**src/rtl/vga_line_fetcher_if.sv**
```systemverilog
// AXI4 read-address / read-data channel bundle used by vga_line_fetcher.
//   master : the line fetcher (drives AR, accepts R)
//   slave  : the memory / interconnect side
// Signals: araddr, arlen, arsize, arburst, arvalid/arready,
//          rdata, rresp, rlast, rvalid/rready.
interface vga_line_fetcher_if #(
    parameter int AXI_ADDR_WIDTH = 32,
    parameter int AXI_DATA_WIDTH = 64
);
    logic [AXI_ADDR_WIDTH-1:0] araddr;
    logic [7:0]                arlen;
    logic [2:0]                arsize;
    logic [1:0]                arburst;
    logic                      arvalid;
    logic                      arready;
    logic [AXI_DATA_WIDTH-1:0] rdata;
    logic [1:0]                rresp;
    logic                      rlast;
    logic                      rvalid;
    logic                      rready;

    modport master (
        output araddr, arlen, arsize, arburst, arvalid, rready,
        input  arready, rdata, rresp, rlast, rvalid
    );

    modport slave (
        input  araddr, arlen, arsize, arburst, arvalid, rready,
        output arready, rdata, rresp, rlast, rvalid
    );
endinterface

```
**src/rtl/vga_line_fetcher.sv**
```systemverilog
// vga_line_fetcher: fetches one scanline per request from the DDR framebuffer
// with AXI4 INCR bursts, unpacks each beat into pixels and writes them into
// the idle half of the ping-pong line BRAMs feeding vga_controller.
//
// Ports
//   axi_clk, rst        : single clock, synchronous active-high reset
//   fb_base             : framebuffer base, latched when a line-0 fetch starts
//   vga_ready           : rising edge = display swapped buffers, fetch next line
//   line_ready          : idle buffer holds the next line
//   m_axi               : AXI4 read channels (master modport)
//   wdata/waddr/wren_1  : BRAM_1 write port (pixel addressed)
//   wdata/waddr/wren_2  : BRAM_2 write port (pixel addressed)
//   axi_err             : sticky, some beat returned rresp != OKAY
//   underrun            : sticky, a swap arrived while a fetch was running
//   underrun_cnt        : saturating underrun event count (only with
//                         UNDERRUN_CNT_EN defined)
module vga_line_fetcher #(
    parameter int AXI_ADDR_WIDTH  = 32,
    parameter int AXI_DATA_WIDTH  = 64,
    parameter int BRAM_ADDR_WIDTH = 32,
    parameter int PIXEL_WIDTH     = 16,
    parameter int LINE_PIXELS     = 800,
    parameter int FRAME_LINES     = 600,
    parameter int BURST_LEN       = 8
) (
    input  logic                       axi_clk,
    input  logic                       rst,
    input  logic [AXI_ADDR_WIDTH-1:0]  fb_base,
    input  logic                       vga_ready,
    output logic                       line_ready,
    vga_line_fetcher_if.master         m_axi,
    output logic [PIXEL_WIDTH-1:0]     wdata_1,
    output logic [BRAM_ADDR_WIDTH-1:0] waddr_1,
    output logic                       wren_1,
    output logic [PIXEL_WIDTH-1:0]     wdata_2,
    output logic [BRAM_ADDR_WIDTH-1:0] waddr_2,
    output logic                       wren_2,
    output logic                       axi_err,
    output logic                       underrun
`ifdef UNDERRUN_CNT_EN
    ,
    output logic [15:0]                underrun_cnt
`endif
);
    localparam int PPB         = AXI_DATA_WIDTH / PIXEL_WIDTH;
    localparam int BURST_BYTES = BURST_LEN * AXI_DATA_WIDTH / 8;
    localparam int LINE_BYTES  = LINE_PIXELS * PIXEL_WIDTH / 8;
    localparam int BURSTS      = LINE_PIXELS * PIXEL_WIDTH / (BURST_LEN * AXI_DATA_WIDTH);
    localparam int LW          = (FRAME_LINES > 1) ? $clog2(FRAME_LINES) : 1;
    localparam int BIW         = (BURSTS > 1) ? $clog2(BURSTS) : 1;
    localparam int BCW         = $clog2(BURST_LEN + 1);
    localparam int KW          = (PPB > 1) ? $clog2(PPB) : 1;

    localparam logic [BCW-1:0] BURST_LEN_C = BCW'(BURST_LEN);
    localparam logic [BIW-1:0] LAST_BURST  = BIW'(BURSTS - 1);
    localparam logic [LW-1:0]  LAST_LINE   = LW'(FRAME_LINES - 1);
    localparam logic [KW-1:0]  LAST_K      = KW'(PPB - 1);

    if ((LINE_PIXELS * PIXEL_WIDTH) % (BURST_LEN * AXI_DATA_WIDTH) != 0) begin : g_geom_check
        $error("vga_line_fetcher: line size is not a whole number of bursts");
    end

    typedef enum logic [1:0] {IDLE, AR, R, DONE} state_t;

    state_t                     state_q, state_d;
    logic [LW-1:0]              line_idx_q, line_idx_d;
    logic [BIW-1:0]             burst_idx_q, burst_idx_d;
    logic [BCW-1:0]             beat_cnt_q, beat_cnt_d;
    logic [AXI_ADDR_WIDTH-1:0]  base_q, base_d;
    logic [AXI_ADDR_WIDTH-1:0]  araddr_q, araddr_d;
    logic                       arvalid_q, arvalid_d;
    logic [AXI_DATA_WIDTH-1:0]  pix_buf_q, pix_buf_d;
    logic                       buf_full_q, buf_full_d;
    logic [KW-1:0]              pix_k_q, pix_k_d;
    logic [BRAM_ADDR_WIDTH-1:0] wptr_q, wptr_d;
    logic [PIXEL_WIDTH-1:0]     wdata_q, wdata_d;
    logic [BRAM_ADDR_WIDTH-1:0] waddr_q, waddr_d;
    logic                       wren_1_q, wren_1_d;
    logic                       wren_2_q, wren_2_d;
    logic                       tgt_q, tgt_d;          // 1 = BRAM_2, 0 = BRAM_1
    logic                       line_ready_q, line_ready_d;
    logic                       pending_q, pending_d;  // one queued fetch request
    logic                       boot_q, boot_d;        // first line after reset
    logic                       vga_ready_q, vga_ready_d;
    logic                       axi_err_q, axi_err_d;
    logic                       underrun_q, underrun_d;
    logic [15:0]                ucnt_q, ucnt_d;

    logic                       rise, rready, r_fire, start;
    logic [AXI_ADDR_WIDTH-1:0]  line_off;
    logic                       unused_rlast;

    assign unused_rlast = m_axi.rlast;  // beat counting decides burst end
    assign rise     = vga_ready && !vga_ready_q;
    // Accept a new beat only when the unpacker frees up this cycle.
    assign rready   = (state_q == R) && (beat_cnt_q != BURST_LEN_C) &&
                      (!buf_full_q || pix_k_q == LAST_K);
    assign r_fire   = m_axi.rvalid && rready;
    assign line_off = AXI_ADDR_WIDTH'(line_idx_q) * AXI_ADDR_WIDTH'(LINE_BYTES);

    always_comb begin
        state_d      = state_q;
        line_idx_d   = line_idx_q;
        burst_idx_d  = burst_idx_q;
        beat_cnt_d   = beat_cnt_q;
        base_d       = base_q;
        araddr_d     = araddr_q;
        arvalid_d    = arvalid_q;
        pix_buf_d    = pix_buf_q;
        buf_full_d   = buf_full_q;
        pix_k_d      = pix_k_q;
        wptr_d       = wptr_q;
        wdata_d      = wdata_q;
        waddr_d      = waddr_q;
        wren_1_d     = 1'b0;
        wren_2_d     = 1'b0;
        tgt_d        = tgt_q;
        line_ready_d = line_ready_q;
        pending_d    = pending_q;
        boot_d       = boot_q;
        vga_ready_d  = vga_ready;
        axi_err_d    = axi_err_q;
        underrun_d   = underrun_q;
        ucnt_d       = ucnt_q;
        start        = 1'b0;

        // Unpacker: emit one pixel per cycle from the low end of the beat.
        if (buf_full_q) begin
            wdata_d   = pix_buf_q[PIXEL_WIDTH-1:0];
            waddr_d   = wptr_q;
            wren_1_d  = !tgt_q;
            wren_2_d  = tgt_q;
            pix_buf_d = pix_buf_q >> PIXEL_WIDTH;
            pix_k_d   = pix_k_q + 1'b1;
            wptr_d    = wptr_q + 1'b1;
            if (pix_k_q == LAST_K) buf_full_d = 1'b0;
        end
        if (r_fire) begin
            pix_buf_d  = m_axi.rdata;
            pix_k_d    = '0;
            buf_full_d = 1'b1;
            beat_cnt_d = beat_cnt_q + 1'b1;
            if (m_axi.rresp != 2'b00) axi_err_d = 1'b1;
        end

        case (state_q)
            IDLE: if (pending_q || rise) start = 1'b1;
            AR: if (m_axi.arready) begin
                arvalid_d  = 1'b0;
                beat_cnt_d = '0;
                state_d    = R;
            end
            R: if (beat_cnt_q == BURST_LEN_C) begin
                if (burst_idx_q != LAST_BURST) begin
                    burst_idx_d = burst_idx_q + 1'b1;
                    araddr_d    = araddr_q + AXI_ADDR_WIDTH'(BURST_BYTES);
                    arvalid_d   = 1'b1;
                    state_d     = AR;
                end else if (!buf_full_q) begin
                    // Last pixel has left the unpacker.
                    state_d = DONE;
                end
            end
            DONE: begin
                state_d    = IDLE;
                line_idx_d = (line_idx_q == LAST_LINE) ? '0 : line_idx_q + 1'b1;
                tgt_d      = !tgt_q;
                if (boot_q) begin
                    // Both buffers must be filled before the first display.
                    boot_d    = 1'b0;
                    pending_d = 1'b1;
                end else if (!pending_q) begin
                    line_ready_d = 1'b1;
                end
            end
            default: state_d = IDLE;
        endcase

        if (rise && state_q != IDLE) begin
            underrun_d = 1'b1;
            pending_d  = 1'b1;
            if (ucnt_q != 16'hFFFF) ucnt_d = ucnt_q + 16'd1;
        end

        if (start) begin
            pending_d    = 1'b0;
            line_ready_d = 1'b0;
            state_d      = AR;
            arvalid_d    = 1'b1;
            burst_idx_d  = '0;
            beat_cnt_d   = '0;
            wptr_d       = '0;
            // New base only at a frame boundary.
            if (line_idx_q == '0) begin
                base_d   = fb_base;
                araddr_d = fb_base + line_off;
            end else begin
                araddr_d = base_q + line_off;
            end
        end
    end

    always_ff @(posedge axi_clk) begin
        if (rst) begin
            state_q      <= IDLE;
            line_idx_q   <= '0;
            burst_idx_q  <= '0;
            beat_cnt_q   <= '0;
            base_q       <= '0;
            araddr_q     <= '0;
            arvalid_q    <= 1'b0;
            pix_buf_q    <= '0;
            buf_full_q   <= 1'b0;
            pix_k_q      <= '0;
            wptr_q       <= '0;
            wdata_q      <= '0;
            waddr_q      <= '0;
            wren_1_q     <= 1'b0;
            wren_2_q     <= 1'b0;
            tgt_q        <= 1'b1;
            line_ready_q <= 1'b0;
            pending_q    <= 1'b1;
            boot_q       <= 1'b1;
            vga_ready_q  <= 1'b1;
            axi_err_q    <= 1'b0;
            underrun_q   <= 1'b0;
            ucnt_q       <= '0;
        end else begin
            state_q      <= state_d;
            line_idx_q   <= line_idx_d;
            burst_idx_q  <= burst_idx_d;
            beat_cnt_q   <= beat_cnt_d;
            base_q       <= base_d;
            araddr_q     <= araddr_d;
            arvalid_q    <= arvalid_d;
            pix_buf_q    <= pix_buf_d;
            buf_full_q   <= buf_full_d;
            pix_k_q      <= pix_k_d;
            wptr_q       <= wptr_d;
            wdata_q      <= wdata_d;
            waddr_q      <= waddr_d;
            wren_1_q     <= wren_1_d;
            wren_2_q     <= wren_2_d;
            tgt_q        <= tgt_d;
            line_ready_q <= line_ready_d;
            pending_q    <= pending_d;
            boot_q       <= boot_d;
            vga_ready_q  <= vga_ready_d;
            axi_err_q    <= axi_err_d;
            underrun_q   <= underrun_d;
            ucnt_q       <= ucnt_d;
        end
    end

    assign m_axi.araddr  = araddr_q;
    assign m_axi.arvalid = arvalid_q;
    assign m_axi.arlen   = 8'(BURST_LEN - 1);
    assign m_axi.arsize  = 3'($clog2(AXI_DATA_WIDTH / 8));
    assign m_axi.arburst = 2'b01;
    assign m_axi.rready  = rready;

    assign line_ready = line_ready_q;
    assign wdata_1    = wdata_q;
    assign waddr_1    = waddr_q;
    assign wren_1     = wren_1_q;
    assign wdata_2    = wdata_q;
    assign waddr_2    = waddr_q;
    assign wren_2     = wren_2_q;
    assign axi_err    = axi_err_q;
    assign underrun   = underrun_q;

`ifdef UNDERRUN_CNT_EN
    assign underrun_cnt = ucnt_q;
`else
    logic [15:0] unused_ucnt;
    assign unused_ucnt = ucnt_q;
`endif
endmodule

```
**src/flat_wrapper.sv**
```systemverilog
// flat-port wrapper written by rule: the top's interface ports become plain ports
module vga_line_fetcher_flat 
#(
    parameter int AXI_ADDR_WIDTH  = 32,
    parameter int AXI_DATA_WIDTH  = 64,
    parameter int BRAM_ADDR_WIDTH = 32,
    parameter int PIXEL_WIDTH     = 16,
    parameter int LINE_PIXELS     = 800,
    parameter int FRAME_LINES     = 600,
    parameter int BURST_LEN       = 8
)
  (axi_clk, rst, fb_base, vga_ready, line_ready, wdata_1, waddr_1, wren_1, wdata_2, waddr_2, wren_2, axi_err, underrun, m_axi_araddr, m_axi_arlen, m_axi_arsize, m_axi_arburst, m_axi_arvalid, m_axi_rready, m_axi_arready, m_axi_rdata, m_axi_rresp, m_axi_rlast, m_axi_rvalid);
  vga_line_fetcher_if #(.AXI_ADDR_WIDTH(AXI_ADDR_WIDTH), .AXI_DATA_WIDTH(AXI_DATA_WIDTH)) m_axi_i ();
  input  logic axi_clk;
  input  logic rst;
  input  logic [AXI_ADDR_WIDTH-1:0] fb_base;
  input  logic vga_ready;
  output logic line_ready;
  output logic [PIXEL_WIDTH-1:0] wdata_1;
  output logic [BRAM_ADDR_WIDTH-1:0] waddr_1;
  output logic wren_1;
  output logic [PIXEL_WIDTH-1:0] wdata_2;
  output logic [BRAM_ADDR_WIDTH-1:0] waddr_2;
  output logic wren_2;
  output logic axi_err;
  output logic underrun;
  output wire logic [$bits(m_axi_i.araddr)-1:0] m_axi_araddr;
  output wire logic [$bits(m_axi_i.arlen)-1:0] m_axi_arlen;
  output wire logic [$bits(m_axi_i.arsize)-1:0] m_axi_arsize;
  output wire logic [$bits(m_axi_i.arburst)-1:0] m_axi_arburst;
  output wire logic [$bits(m_axi_i.arvalid)-1:0] m_axi_arvalid;
  output wire logic [$bits(m_axi_i.rready)-1:0] m_axi_rready;
  input wire logic [$bits(m_axi_i.arready)-1:0] m_axi_arready;
  input wire logic [$bits(m_axi_i.rdata)-1:0] m_axi_rdata;
  input wire logic [$bits(m_axi_i.rresp)-1:0] m_axi_rresp;
  input wire logic [$bits(m_axi_i.rlast)-1:0] m_axi_rlast;
  input wire logic [$bits(m_axi_i.rvalid)-1:0] m_axi_rvalid;
  assign m_axi_araddr = m_axi_i.araddr;
  assign m_axi_arlen = m_axi_i.arlen;
  assign m_axi_arsize = m_axi_i.arsize;
  assign m_axi_arburst = m_axi_i.arburst;
  assign m_axi_arvalid = m_axi_i.arvalid;
  assign m_axi_rready = m_axi_i.rready;
  assign m_axi_i.arready = m_axi_arready;
  assign m_axi_i.rdata = m_axi_rdata;
  assign m_axi_i.rresp = m_axi_rresp;
  assign m_axi_i.rlast = m_axi_rlast;
  assign m_axi_i.rvalid = m_axi_rvalid;
  vga_line_fetcher #(.AXI_ADDR_WIDTH(AXI_ADDR_WIDTH), .AXI_DATA_WIDTH(AXI_DATA_WIDTH), .BRAM_ADDR_WIDTH(BRAM_ADDR_WIDTH), .PIXEL_WIDTH(PIXEL_WIDTH), .LINE_PIXELS(LINE_PIXELS), .FRAME_LINES(FRAME_LINES), .BURST_LEN(BURST_LEN)) u_core (.axi_clk(axi_clk), .rst(rst), .fb_base(fb_base), .vga_ready(vga_ready), .line_ready(line_ready), .m_axi(m_axi_i), .wdata_1(wdata_1), .waddr_1(waddr_1), .wren_1(wren_1), .wdata_2(wdata_2), .waddr_2(waddr_2), .wren_2(wren_2), .axi_err(axi_err), .underrun(underrun));
endmodule
```
**config.mk**
```make
export PLATFORM = asap7
export DESIGN_NAME = vga_line_fetcher_flat
export DESIGN_NICKNAME = d
export VERILOG_FILES = /design/src/rtl/vga_line_fetcher_if.sv /design/src/rtl/vga_line_fetcher.sv /design/src/flat_wrapper.sv
export SDC_FILE = /design/constraint.sdc
export NUM_CORES = 1
export LEC_CHECK = 0
export BUFFER_PORTS_ARGS = -buffer_cell BUFx2_ASAP7_75t_R
export CAP_MARGIN = 20
export CORE_MARGIN = 3
export CORE_UTILIZATION = 30
export CORNER = WC
export DETAILED_ROUTE_END_ITERATION = 6
export PLACE_DENSITY = 0.48
export REMOVE_ABC_BUFFERS = 1
export SLEW_MARGIN = 30
export SYNTH_ARGS = -nofsm -noshare
export SYNTH_HDL_FRONTEND = slang
export SYNTH_SLANG_ARGS = --single-unit
```
**constraint.sdc**
```tcl
# times in ps, capacitances in fF
create_clock -name axi_clk -period 2050 [get_ports axi_clk]
set_clock_uncertainty 10 [all_clocks]
set_input_delay 102.5 -clock axi_clk [delete_from_list [all_inputs] [get_ports axi_clk]]
set_output_delay 102.5 -clock axi_clk [all_outputs]
set_load 5 [all_outputs]
```
Yosys cells after proc, flatten, opt, wreduce, memory -nomap -nowiden:

Index checks and enable logic that the tools add are counted.

* input port bits: 104
* output and inout port bits: 148
* flip-flop bits (word level): 242
* word-level logic and storage cells: 116

* multipliers: 1
* add/subtract/negate cells: 8
* mux-type cells: 31
* reductions and logical operators: 35
* bitwise operators: 3
* equal/unequal tests: 15

Operators by type and width (number)
* $mux 32: 5
* $mux 64: 2
* $add 32x21->32: 2
* $add 32x1->32 const B: 1
* $add 32x7->32 const B: 1
* $mul 10x5->15 const B: 1
* $mux 1: 14
* $mux 4: 3
* $reduce_and 4->1: 3
* $reduce_bool 2->1: 6
* $reduce_bool 3->1: 4
* $add 10x1->10 const B: 1
* $eq 10x10->1 const B: 1
* $logic_not 10->1: 1
* $mux 10: 1
* $ne 3x2->1 const B: 3
* $reduce_and 3->1: 3
* $mux 2: 4
* $ne 4x4->1 const B: 2
* $eq 2x2->1 const B: 3
* $pmux 2 s3: 1
* $reduce_and 2->1: 3
* $reduce_or 2->1: 3
* $add 5x1->5 const B: 1
* 14 further kinds: 24

Depth between registers and ports, before layout:

* word-level depth: 7
* mapped depth: 27
* gate-level depth less buffers: 20

Least setup slack after synthesis:

No wires, ideal clock.

* kind: register to register
* start: register u_core.line_idx_q[4]
* end: register u_core.araddr_q[23], in the netlist u_core.m_axi.araddr[23]
* path slack: 693.7 ps
* required time: 2012.4 ps
* cell stages (with the launch flop): 28
* setup time: 27.6 ps
* buffers on the path: 8
* arrival: 1318.7 ps
* period minus slack after synthesis: 1356.3 ps
* cell sequence: DFFHQNx1 -> BUFx2 -> INVx2 -> OR5x1 -> BUFx2 -> BUFx2 -> BUFx2 -> BUFx2 -> BUFx2 -> BUFx2 -> NAND2x1 -> OAI21x1 -> FAx1 -> FAx1 -> INVx1 -> FAx1 -> OA211x2 -> AOI211x1 -> MAJx2 -> OA21x2 -> NAND3x1 -> AO221x1 -> AO21x1 -> OR4x1 -> AO21x1 -> XNOR2x2 -> AO32x1 -> BUFx2

* longest elaborated chain between the ends: 4
* elaborated cells between the ends (all ways): 6
* those cells by class: 2 x add/sub; 1 x mul; 2 x mux; 1 x reduce/logical

RTL lines
* start: declaration: RTL line vga_line_fetcher.sv:66 `logic [LW-1:0] line_idx_q, line_idx_d;`
* start signal: assignment: RTL line vga_line_fetcher.sv:230 `line_idx_q <= line_idx_d;`
* $mul 10x5->15: RTL line vga_line_fetcher.sv:99 `assign line_off = AXI_ADDR_WIDTH'(line_idx_q) * AXI_ADDR_WIDTH'(LINE_BYTES);`
* $add 32x21->32, on equally long branches: RTL line vga_line_fetcher.sv:198, vga_line_fetcher.sv:196
* $mux 32 *: RTL line vga_line_fetcher.sv:194 `if (line_idx_q == '0) begin`
* $mux 32 *: RTL line vga_line_fetcher.sv:185 `if (start) begin`
* end signal: assignment: RTL line vga_line_fetcher.sv:234 `araddr_q <= araddr_d;`
* end: declaration: RTL line vga_line_fetcher.sv:70 `logic [AXI_ADDR_WIDTH-1:0] araddr_q, araddr_d;`

Every way passes the cells marked *; elsewhere a longest branch is shown, timed or not.
A chain may end at the register's enable or synchronous reset.

Worst setup path in the final report:

* start: register u_core.line_idx_q[9]
* end: register u_core.araddr_q[23], in the netlist u_core.m_axi.araddr[23]

Same word-level chain as after synthesis.

==> impl_metrics.env <==
export IMPL_status="finished clean"
export IMPL_synth_area_top_cells="DFFHQNx1 33%, BUFx2 9.0%, OA211x2 8.4%"
export IMPL_end_kind="register"
export IMPL_finalHoldViolCount=0
export IMPL_clock_sinks=242
export IMPL_port_buffers=237
export IMPL_drive_gt1_share_pct=40.6
export IMPL_critPathTopFamily="compound AO/OA/AOI/OAI gates"
export IMPL_synth_top_cell_area_share_pct=33.3
export IMPL_leakagePower_uw=3.19
export IMPL_detail_route_first_pass_iterations=4
export IMPL_place_area_um2=220
export IMPL_first_iter_violations=339
export IMPL_max_clock_freq_mhz=836
export IMPL_seqPwrFrac_pct=45.8
export IMPL_switching_share_pct=27.3
export IMPL_pin_count=252
export IMPL_core_area_um2=694
export IMPL_diodes=0
export IMPL_grt_pass1_wl_mm=7.76
export IMPL_synthDistinctLibCells=40
export IMPL_clk_latency_ps=128
export IMPL_slew_headroom_pct=36.0
export IMPL_cts_path_max_buffers=3
export IMPL_cts_setup_buffers=0
export IMPL_root_buffer="BUFx8"
export IMPL_setup_worst_path_start_class="register"
export IMPL_path_max_fanout=16
export IMPL_hold_class="in -> reg"
export IMPL_maxCapViolations=0
export IMPL_ys_warn_count=1
export IMPL_peakVddDrop_v=0.000616
export IMPL_crit_type="reg -> reg"
export IMPL_dp_hpwl_mm=3.86
export IMPL_fin_setup_tns_ps=0
export IMPL_intPower_uw=196
export IMPL_gp_congestion=0.540
export IMPL_grt_pass1_vias=13300
export IMPL_cp_slowest_stage_delay_ps=161
export IMPL_cts_hold_buf=1
export IMPL_p_switching_uw=75.1
export IMPL_numCtsBuffers=18
export IMPL_yosysSeqAreaShare_pct=33.3
export IMPL_post_route_min_period_ps=1196
export IMPL_path_clk_slew_ps=23
export IMPL_antenna_left=0
export IMPL_fin_area_um2=230
export IMPL_start_util_pct=30.5
export IMPL_rows=97
export IMPL_critPathRequiredTime_ps=2159
export IMPL_whs_ps=14.7
export IMPL_wirelength_mm=5.20
export IMPL_grt_ovfl_total=0
export IMPL_die_h_um=32.6
export IMPL_fin_crit_sh_pct=58.3
export IMPL_track_usage_pct=5.61
export IMPL_critical_path_buf_inv_count=1
export IMPL_worstMarginPinSlew_ps=205
export IMPL_syn_area_per_cell_um2=0.119
export IMPL_cts_resized_gates=0
export IMPL_syn_instance_count=1781
export IMPL_drc=0
export IMPL_ys_ff_latch=242
export IMPL_grt_start_max_net_pins=94
export IMPL_cp_data_arrival_time_ps=1305
export IMPL_slew_viol_final=0
export IMPL_rsz0062_at_grt="no"
export IMPL_slowest_stage="DFFHQNx1"
export IMPL_vias=14800
export IMPL_syn_cell_area_um2=212
export IMPL_synth_largest_area_cell="DFFHQNx1"
export IMPL_viasPerCell=7.12
export IMPL_routedWlPerCell_um=2.50
export IMPL_power_density_nw_per_um2=1190
export IMPL_chipWidth_um=32.6
export IMPL_clkPwrFrac_pct=35.2
export IMPL_finalNetCount=1935
export IMPL_die_area_um2=1060
export IMPL_area_delta_synth_final_pct=8.75
export IMPL_power_uw=275
export IMPL_cp_cell_sequence="NAND3x1, OR5x1, NOR2x1, AO21x1, OR2x2, FAx1, FAx1, INVx1, FAx1, OA211x2, AOI211x1, MAJx2, OA21x2, NAND3x1, AO221x1, AO21x1, OR4x1, AO21x1, XNOR2x2, AO32x1"
export IMPL_cts_tree="built"
export IMPL_pwr_share_comb_pct=19.0
export IMPL_htree_levels=1
export IMPL_final_setup_viol_count=0
==> cells in the final DEF, fill, tap and decap left out, drive strengths merged, types with 48 or more instances in the layout <==
| cell | netlist | final |
|---|---|---|
| AND2 | 117 | 117 |
| AND3 | 84 | 84 |
| AO21 | 130 | 130 |
| BUF | 261 | 300 |
| DFFHQN | 242 | 242 |
| INV | 181 | 184 |
| NAND2 | 199 | 199 |
| OA211 | 152 | 152 |
| OR3 | 62 | 62 |
| XNOR2 | 48 | 48 |
==> registers in the layout (all words and copies together) (netlist names), 2 cells and up <==
register             cells
u_core.beat_cnt_q        4
u_core.state_q           2
u_core.m_axi.araddr     32
u_core.line_idx_q       10
u_core.wptr_q           32
u_core.waddr_1          32
u_core.pix_buf_q        64
u_core.burst_idx_q       5
u_core.base_q           32
u_core.wdata_1          16
u_core.pix_k_q           2
==> cell families (layout without fill, tap and decap cells) <==
family          count (synthesis)  in the layout  share of synthesized area, %
compound gates                420            420                          22.3
simple gates                  596            596                          25.5
xor+xnor                       67             67                          5.08
other cells                     2             13                        0.0413
buf+inv                       442            487                          12.7
flops                         242            242                          33.3
fa+ha+maj                      12             12                         0.950
==> worst register-to-register path, stage delays in order, from the launching register on <==
cell	delay, ps
DFFHQNx1	161
NAND3x1	60
OR5x1	128
NOR2x1	26
AO21x1	34
OR2x2	35
FAx1	33
FAx1	44
INVx1	43
FAx1	72
OA211x2	63
AOI211x1	18
MAJx2	54
OA21x2	42
NAND3x1	35
AO221x1	61
AO21x1	46
OR4x1	50
AO21x1	63
XNOR2x2	67
AO32x1	45
==> area by class of cell <==
type,count,area (µm²)
multi-input cells,1095,114
well taps,243,7.09
tie cells,13,0.569
clock buffers,26,6.49
fillers,3340,464
repair buffers,274,22.1
clock inverters,6,1.28
flip-flops and latches,242,70.6
inverters,181,8.03
==> synthesized netlist by cell type <==
| master | number |
|---|---|
| AND2x2 | 117 |
| AND3x1 | 84 |
| AND4x1 | 14 |
| AND5x1 | 2 |
| AO211x2 | 1 |
| AO21x1 | 130 |
| AO221x1 | 16 |
| AO222x2 | 1 |
| AO22x1 | 8 |
| AO31x2 | 5 |
| AO32x1 | 3 |
| AOI211x1 | 8 |
| AOI21x1 | 18 |
| AOI221x1 | 1 |
| AOI22x1 | 3 |
| BUFx2 | 260 |
| BUFx3 | 1 |
| DFFHQNx1 | 242 |
| FAx1 | 6 |
| INVx1 | 179 |
| INVx2 | 2 |
| MAJx2 | 6 |
| NAND2x1 | 199 |
| NAND3x1 | 11 |
| NOR2x1 | 38 |
| NOR3x1 | 3 |
| OA211x2 | 152 |
| OA21x2 | 41 |
| OA221x2 | 1 |
| OA22x2 | 3 |
| OA31x2 | 5 |
| OAI21x1 | 24 |
| OR2x2 | 35 |
| OR3x1 | 62 |
| OR4x1 | 20 |
| OR5x1 | 11 |
| TIEHIx1 | 1 |
| TIELOx1 | 1 |
| XNOR2x2 | 48 |
| XOR2x2 | 19 |
==> per-layer routing <==
layer | GRT usage [%] | wire [µm]
M7 | 0 | 0
M6 | 0 | 0
M5 | 2.09 | 330
M4 | 2.69 | 542
M3 | 10.1 | 2220
M2 | 12.7 | 2110
==> power by group through the flow <==
stage / Combinational (µW) / Clock (µW) / Sequential (µW)
floorplan: 40.8 / 0 / 129
global placement: 51.4 / 0 / 129
detailed placement: 51.9 / 0 / 129
CTS: 52.2 / 99.1 / 126
global route: 55.1 / 103 / 126
finish: 52.1 / 96.7 / 126
==> stage by stage <==
stage	setup slack [ps]	util, %	std cells
after detailed placement	824	31.7	2035
after floorplan	86.5	-	1531
after global placement	824	31.5	2027
final	854	33.2	2080
after CTS	825	32.9	2068
after global routing	800	33.2	2080
==> final timing paths <==
check | startpoint | to | slack (ps) | depth (start not counted)
worst max-delay path | u_core.line_idx_q[9] | u_core.m_axi.araddr[23] | 854 | 20
worst min-delay path | fb_base[3] | u_core.base_q[3] | 15 | 2
worst max register to register | u_core.line_idx_q[9] | u_core.m_axi.araddr[23] | 854 | 20
worst min register to register | u_core.wptr_q[0] | u_core.waddr_1[0] | 86 | 1
Power figures use the tool's default switching activity.
